## config.mk

```make
export PLATFORM = ihp-sg13g2
export DESIGN_NAME = pit_table
export DESIGN_NICKNAME = d
export VERILOG_FILES = /design/src/rtl/pit_pkg.sv /design/src/rtl/pit_cam.sv /design/src/rtl/pit_table.sv
export SDC_FILE = /design/constraint.sdc
export NUM_CORES = 2
export LEC_CHECK = 0
export ABC_AREA = 1
export BUFFER_PORTS_ARGS = -buffer_cell sg13g2_buf_2
export CORE_ASPECT_RATIO = 1.4
export CORE_MARGIN = 25
export CORE_UTILIZATION = 46
export DETAILED_ROUTE_END_ITERATION = 8
export GPL_TIMING_DRIVEN = 0
export PLACE_DENSITY_LB_ADDON = 0.3
export REMOVE_ABC_BUFFERS = 1
export SLEW_MARGIN = 30
export SYNTH_ARGS = -nofsm -noshare
export SYNTH_HDL_FRONTEND = slang
export SYNTH_SLANG_ARGS = --single-unit
```

## constraint.sdc

```tcl
create_clock -name clk -period 1.59 [get_ports clk]
set_clock_uncertainty 0.05 [all_clocks]
set_input_delay 0.2385 -clock clk [delete_from_list [all_inputs] [get_ports clk]]
set_output_delay 0.2385 -clock clk [all_outputs]
set_load 0.05 [all_outputs]
```

## src/rtl/pit_pkg.sv

```systemverilog
// Shared types and constants for the pending-interest table.
package pit_pkg;

  localparam int unsigned PREFIX_W      = 64;
  localparam int unsigned LEN_W         = 6;
  localparam int unsigned BYTES_PER_PKT = 1024;
  localparam int unsigned CNT_W         = $clog2(BYTES_PER_PKT);

  localparam logic [CNT_W-1:0] CNT_LAST = CNT_W'(BYTES_PER_PKT - 1);

  typedef enum logic [2:0] {
    StIdle,
    StIntLookup,
    StFwd,
    StDataLookup,
    StXfer
  } pit_state_e;

  typedef struct packed {
    logic                valid;
    logic [PREFIX_W-1:0] prefix;
    logic [LEN_W-1:0]    len;
  } pit_entry_t;

endpackage

```

## src/rtl/pit_cam.sv

```systemverilog
// Slot storage with combinational match, lowest-free-slot search and full flag.
// With PIT_TIMEOUT_EN defined each slot also ages out after TIMEOUT_CYCLES.
module pit_cam
  import pit_pkg::*;
#(
  parameter  int unsigned ENTRIES        = 8,
  parameter  int unsigned TIMEOUT_CYCLES = 65535,
  localparam int unsigned IDX_W          = $clog2(ENTRIES)
) (
  input  logic                clk,
  input  logic                rst,
  input  logic [PREFIX_W-1:0] i_key_prefix,
  input  logic [LEN_W-1:0]    i_key_len,
  input  logic                i_wr,
  input  logic                i_clr,
  input  logic [IDX_W-1:0]    i_idx,
`ifdef PIT_TIMEOUT_EN
  input  logic                i_xfer,
`endif
  output logic                o_hit,
  output logic [IDX_W-1:0]    o_hit_idx,
  output logic                o_full
);

  pit_entry_t         r_slots [ENTRIES];
  logic [IDX_W-1:0]   w_free_idx;
  logic [ENTRIES-1:0] w_kill;

  // Scan downwards so the lowest matching / free index is the one left standing.
  always_comb begin
    o_hit      = 1'b0;
    o_hit_idx  = '0;
    w_free_idx = '0;
    o_full     = 1'b1;
    for (int i = ENTRIES - 1; i >= 0; i--) begin
      if (r_slots[i].valid && r_slots[i].len == i_key_len &&
          r_slots[i].prefix == i_key_prefix) begin
        o_hit     = 1'b1;
        o_hit_idx = IDX_W'(i);
      end
      if (!r_slots[i].valid) begin
        o_full     = 1'b0;
        w_free_idx = IDX_W'(i);
      end
    end
  end

`ifdef PIT_TIMEOUT_EN
  localparam int unsigned      AGE_W   = $clog2(TIMEOUT_CYCLES + 1);
  localparam logic [AGE_W-1:0] AGE_MAX = AGE_W'(TIMEOUT_CYCLES);

  logic [AGE_W-1:0] r_age [ENTRIES];

  always_ff @(posedge clk or negedge rst) begin
    if (!rst) begin
      for (int i = 0; i < ENTRIES; i++) r_age[i] <= '0;
    end else begin
      for (int i = 0; i < ENTRIES; i++) begin
        if (i_wr && w_free_idx == IDX_W'(i)) begin
          r_age[i] <= '0;
        end else if (r_slots[i].valid && r_age[i] != AGE_MAX) begin
          r_age[i] <= r_age[i] + AGE_W'(1);
        end
      end
    end
  end

  // The slot being streamed is protected from expiry until its transfer completes.
  always_comb begin
    for (int i = 0; i < ENTRIES; i++) begin
      w_kill[i] = (i_clr && i_idx == IDX_W'(i)) ||
                  (r_slots[i].valid && r_age[i] == AGE_MAX &&
                   !(i_xfer && i_idx == IDX_W'(i)));
    end
  end
`else
  always_comb begin
    for (int i = 0; i < ENTRIES; i++) w_kill[i] = i_clr && i_idx == IDX_W'(i);
  end
`endif

  always_ff @(posedge clk or negedge rst) begin
    if (!rst) begin
      for (int i = 0; i < ENTRIES; i++) r_slots[i] <= '0;
    end else begin
      for (int i = 0; i < ENTRIES; i++) begin
        if (i_wr && w_free_idx == IDX_W'(i)) begin
          r_slots[i] <= '{valid: 1'b1, prefix: i_key_prefix, len: i_key_len};
        end else if (w_kill[i]) begin
          r_slots[i].valid <= 1'b0;
        end
      end
    end
  end

endmodule

```

## src/rtl/pit_table.sv

```systemverilog
// Pending-interest table: aggregates/forwards interests and streams payload for matched names.
// Optional slot ageing is enabled by defining PIT_TIMEOUT_EN.
module pit_table
  import pit_pkg::*;
#(
  parameter int unsigned ENTRIES        = 8,
  parameter int unsigned TIMEOUT_CYCLES = 65535
) (
  input  logic                clk,
  input  logic                rst,
  input  logic                interest_valid,
  input  logic [PREFIX_W-1:0] interest_prefix,
  input  logic [LEN_W-1:0]    interest_len,
  output logic                interest_ready,
  output logic                fib_out_bit,
  output logic [PREFIX_W-1:0] pit_in_prefix,
  output logic [LEN_W-1:0]    pit_in_len,
  input  logic                prefix_ready,
  input  logic [PREFIX_W-1:0] fib_prefix,
  input  logic [LEN_W-1:0]    fib_len,
  output logic                start_send_to_pit,
  output logic                rejected,
  input  logic [7:0]          data_in,
  output logic [7:0]          data_out,
  output logic                data_out_valid,
  output logic                data_out_last,
  output logic                interest_drop
);

  localparam int unsigned IDX_W = $clog2(ENTRIES);

  pit_state_e          r_state, w_state_next;
  logic [PREFIX_W-1:0] r_key_prefix, r_pit_prefix;
  logic [LEN_W-1:0]    r_key_len, r_pit_len;
  logic [CNT_W-1:0]    r_cnt;
  logic [IDX_W-1:0]    r_xfer_idx;
  logic [7:0]          r_data_out;
  logic                r_dvalid, r_dlast;
  logic                w_hit, w_full, w_wr, w_clr, w_cnt_last;
  logic [IDX_W-1:0]    w_hit_idx;

  assign w_cnt_last     = (r_cnt == CNT_LAST);
  assign pit_in_prefix  = r_pit_prefix;
  assign pit_in_len     = r_pit_len;
  assign data_out       = r_data_out;
  assign data_out_valid = r_dvalid;
  assign data_out_last  = r_dlast;

  pit_cam #(
    .ENTRIES        (ENTRIES),
    .TIMEOUT_CYCLES (TIMEOUT_CYCLES)
  ) u_cam (
    .clk          (clk),
    .rst          (rst),
    .i_key_prefix (r_key_prefix),
    .i_key_len    (r_key_len),
    .i_wr         (w_wr),
    .i_clr        (w_clr),
    .i_idx        (r_xfer_idx),
`ifdef PIT_TIMEOUT_EN
    .i_xfer       (r_state == StXfer),
`endif
    .o_hit        (w_hit),
    .o_hit_idx    (w_hit_idx),
    .o_full       (w_full)
  );

  always_ff @(posedge clk or negedge rst) begin
    if (!rst) r_state <= StIdle;
    else      r_state <= w_state_next;
  end

  always_comb begin
    w_state_next = r_state;
    unique case (r_state)
      StIdle: begin
        if (prefix_ready)        w_state_next = StDataLookup;
        else if (interest_valid) w_state_next = StIntLookup;
      end
      StIntLookup:  w_state_next = (!w_hit && !w_full) ? StFwd : StIdle;
      StFwd:        w_state_next = StIdle;
      StDataLookup: w_state_next = w_hit ? StXfer : StIdle;
      StXfer:       if (w_cnt_last) w_state_next = StIdle;
      default:      w_state_next = StIdle;
    endcase
  end

  // Ready is masked by reset so every output reads 0 while rst is held low.
  always_comb begin
    interest_ready    = 1'b0;
    fib_out_bit       = 1'b0;
    start_send_to_pit = 1'b0;
    rejected          = 1'b0;
    interest_drop     = 1'b0;
    w_wr              = 1'b0;
    w_clr             = 1'b0;
    unique case (r_state)
      StIdle:       interest_ready = rst;
      StIntLookup: begin
        w_wr          = !w_hit && !w_full;
        interest_drop = !w_hit && w_full;
      end
      StFwd:        fib_out_bit = 1'b1;
      StDataLookup: begin
        start_send_to_pit = w_hit;
        rejected          = !w_hit;
      end
      StXfer:       w_clr = w_cnt_last;
      default: ;
    endcase
  end

  always_ff @(posedge clk or negedge rst) begin
    if (!rst) begin
      r_key_prefix <= '0;
      r_key_len    <= '0;
      r_pit_prefix <= '0;
      r_pit_len    <= '0;
      r_cnt        <= '0;
      r_xfer_idx   <= '0;
      r_data_out   <= '0;
      r_dvalid     <= 1'b0;
      r_dlast      <= 1'b0;
    end else begin
      r_dvalid <= 1'b0;
      r_dlast  <= 1'b0;
      unique case (r_state)
        StIdle: begin
          if (prefix_ready) begin
            r_key_prefix <= fib_prefix;
            r_key_len    <= fib_len;
          end else if (interest_valid) begin
            r_key_prefix <= interest_prefix;
            r_key_len    <= interest_len;
          end
        end
        StIntLookup: begin
          if (w_wr) begin
            r_pit_prefix <= r_key_prefix;
            r_pit_len    <= r_key_len;
          end
        end
        StDataLookup: begin
          r_cnt      <= '0;
          r_xfer_idx <= w_hit_idx;
        end
        StXfer: begin
          r_cnt      <= r_cnt + CNT_W'(1);
          r_data_out <= data_in;
          r_dvalid   <= 1'b1;
          r_dlast    <= w_cnt_last;
        end
        default: ;
      endcase
    end
  end

endmodule
```

==> flow_metrics.tcl <==
set metrics [dict create \
    cts_tree "built" \
    drt_iter0_markers 7003 \
    numCtsBuffers 109 \
    drive_above_1_share 0.218 \
    clockPowerShare 0.138 \
    gp_congestion 0.578 \
    grt_pass1_vias 47209 \
    p_leak_nw 6590 \
    rsz0062_at_grt "yes" \
    switching_share 0.424 \
    hold_path_startpoint "fib_prefix[40]" \
    fmax_mhz 368 \
    nets 7434 \
    synth.cell_area_um2 92000 \
    yosys-top-cells-area "dfrbpq_1 (39%), nand2_1 (15%), buf_16 (7.0%)" \
    path_max_fanout 8 \
    slowest_stage "nand3_1" \
    core_um2 198000 \
    placed_cell_area_um2 86700 \
    grt_pass1_wl_um 466000 \
    hpwl_um 268000 \
    arrival_ns 2.91 \
    final.period_utilization 1.71 \
    synth_seq_cells 734 \
    synth_area_per_cell_um2 14.4 \
    nWellTaps 0 \
    netlist_instances 6384 \
    avgRoutedWirePerCell_um 49.1 \
    layout_setup_ws_ns -1.12 \
    grt-ovfl-total 0 \
    cp-end-kind "flip-flop" \
    yosysSeqAreaShare 0.391 \
    grt_max_degree 17 \
    cp-startpoint "r_key_prefix[53]$_DFFE_PN0P_" \
    port_buffers 236 \
    die_x_um 428 \
    vias 53364 \
    crit_chain "buf_8 > inv_8 > buf_8 > nand2_1 > nand4_1 > nor2_1 > nand2_1 > nor2_1 > nand3_1 > nand2_2 > nor2_2 > nand3_1 > buf_2 > buf_1 > nor2b_2 > buf_8 > buf_16 > buf_16 > buf_16 > buf_16 > buf_16 > nand3_1 > nand2_1" \
    clock-sinks 734 \
    antenna_found_initial 5 \
    yosysTopAreaCell "dfrbpq_1" \
    worstHoldPathType "primary input to flip-flop" \
    start_util 0.464 \
    finalWirelength_um 358000 \
    viasPerCell 7.32 \
    finalSetupViolations 818 \
    cts-htree-levels 4 \
    grt.busiest_layer "Metal2" \
    clockRootBuffer "buf_16" \
    dieArea_um2 248000 \
    r2r_start "r_key_prefix[53]$_DFFE_PN0P_" \
    fin_area_um2 107000 \
    power_mw 118 \
    path_class "flip-flop to flip-flop" \
    finalCriticalPeriod_ns 2.71 \
    critPathMaxStageDelay_ns 0.32 \
    firstDrtPassIters 5 \
    fp.dieH_um 579 \
    synth_cell_types 37 \
    hold_depth 3 \
    cp_common_cell "buf_16" \
    crit_buf_inv 11 \
    relSlewSlack 0.657 \
    drc 0 \
    metal2_usage 0.374 \
    rr_worst_depth 23 \
    fin_hold_ws_ns 0.0546 \
    p_per_area_nw_per_um2 1110 \
    p_seq_frac 0.338 \
    worst-slew-pin-transition_ns 0.861 \
    start_kind "flip-flop" \
    maxCapViolations 0 \
    hold_viol_final 0 \
    clkTransAtPathRegs_ns 0.03 \
    dp_slack_ns -3.98 \
    drv_fanout 1 \
    fin_setup_tns_ns -660.24 \
    io_pins 237 \
    crit_cells 23 \
    violations "fanout limit, setup timing" \
    grt_util_all_layers 0.179 \
    cts_max_path_buffers 3 \
    cp_top_family "simple AND/OR/NAND/NOR gates" \
    synthToLayoutAreaGrowth_pct 16.2 \
    ir_drop_v 0.0411 \
    worstPathRequired_ns 1.78 \
    internal-power_mw 68.1 \
    std_cell_rows 139 \
    use_metal3 0.271 \
    clock_latency_ns 0.38 \
    run_status "finished, violations left" \
    synth_top_area_frac 0.391 \
    combPwrFrac 0.524 \
    ys_warn_count 1 \
    p_sw_mw 50.1 \
    grtUsagemetal4 0.0848 \
    drv_slew 0 \
    ant_nets 0 \
]
logic make-up after synthesis:
kind of cell | Yosys count | share of synthesized area
AND/OR/NAND/NOR | 3777 | 0.337
buffers and inverters | 1003 | 0.175
flip-flops | 734 | 0.391
AO/OA/AOI/OAI | 729 | 0.0749
XOR/XNOR | 133 | 0.0210
multiplexers | 8 | 0.00158
layout make-up:
| cell class | count | area (um^2) |
|---|---|---|
| clock buffer | 113 | 5130 |
| sequential | 734 | 36100 |
| clock inverter | 1 | 7.26 |
| antenna | 1 | 5.44 |
| fill | 10930 | 91400 |
| timing repair buffer | 1393 | 21900 |
| inverter | 397 | 3000 |
| multi-input combinational | 4647 | 40700 |
routing by layer:
layer / routed length [um] / share of wire / up-vias
Metal2: 131000 / 0.37 / 24943
Metal1: - / - / 22766
Metal5: 6640 / 0.019 / -
Metal4: 74000 / 0.21 / 535
Metal3: 146000 / 0.41 / 5120
worst paths after layout:
| kind | endpoint | slack, ns |
|---|---|---|
| setup reg to reg | u_cam.r_slots[460]$_DFFE_PN0P_ | -1.12 |
| setup / recovery | u_cam.r_slots[460]$_DFFE_PN0P_ | -1.12 |
| hold / removal | r_key_prefix[40]$_DFFE_PN0P_ | 0.05 |
| max in group asynchronous | u_cam.r_slots[365]$_DFFE_PN0P_ | -0.32 |
| min in group asynchronous | pit_in_prefix[59]$_DFFE_PN0P_ | 0.62 |
| hold reg to reg | pit_in_prefix[19]$_DFFE_PN0P_ | 0.23 |
through the flow:
step           cells   util
3_5_place_dp    6805  0.437
6_report        7286  0.539
4_1_cts         7207  0.515
5_1_grt         7286  0.539
3_3_place_gp    6014  0.408
2_1_floorplan   5778      -
cell usage after synthesis (all sizes together):
cell	n
o21ai	584
buf	606
nand3	558
nor2b	31
xor2	87
a221oi	21
nor3	44
a22oi	87
nand3b	8
inv	397
xnor2	46
or4	1
a21oi	36
nand2	2170
nand2b	262
and2	17
mux2	8
nor4	37
a21o	1
dfrbpq	734
and4	4
and3	3
nand4	114
nor2	528
power groups by stage:
stage	Combinational (mW)	Sequential [mW]	Clock, mW
after floorplan	19.7	41.1	0
after global placement	29.7	47.9	0
after detailed placement	45.9	39.5	0
after CTS	55.0	39.6	16.1
after global routing	63.8	40.3	16.8
final	61.9	40.0	16.3
cell usage in the layout, fill, tap and decap left out, types with 8 or more instances in the layout:
| master | instances |
|---|---|
| nand2_1 | 1733 |
| dfrbpq_1 | 664 |
| o21ai_1 | 584 |
| nand3_1 | 558 |
| buf_1 | 490 |
| nor2_1 | 450 |
| nand2_2 | 437 |
| inv_1 | 325 |
| buf_2 | 321 |
| buf_16 | 268 |
| nand2b_1 | 253 |
| buf_8 | 222 |
| dlygate4sd3_1 | 115 |
| nand4_1 | 114 |
| buf_4 | 90 |
| xor2_1 | 87 |
| a22oi_1 | 87 |
| nor2_2 | 78 |
| dfrbpq_2 | 70 |
| inv_8 | 53 |
| xnor2_1 | 46 |
| nor3_1 | 41 |
| a21oi_1 | 33 |
| nor4_1 | 30 |
| nor2b_1 | 27 |
| a221oi_1 | 21 |
| and2_1 | 17 |
| inv_4 | 14 |
| nand2b_2 | 9 |
| nand3b_1 | 8 |
| mux2_1 | 8 |
state kept, by name, summed over array words and instances, names as in the netlist:
| register | cells |
|---|---|
| data_out | 8 |
| data_out_last | 1 |
| data_out_valid | 1 |
| pit_in_len | 6 |
| pit_in_prefix | 64 |
| r_cnt | 10 |
| r_key_len | 6 |
| r_key_prefix | 64 |
| r_state | 3 |
| r_xfer_idx | 3 |
| u_cam.r_slots | 568 |
tightest hold or removal path: cells and delay by family:
family	cells	cell delay, ns
compound gates	2	0.14
buf+inv	1	0.06
timing repair:
action | CTS | global route
setup buffers | 244 | 87
pin swaps | 78 | 120
hold buffers | 106 | 9
hold endpoints to repair | 66 | 8
resized for setup | 1118 | 519
gates cloned | 0 | 0
setup endpoints to repair | 745 | 781
(Power assumes the default switching activity.)
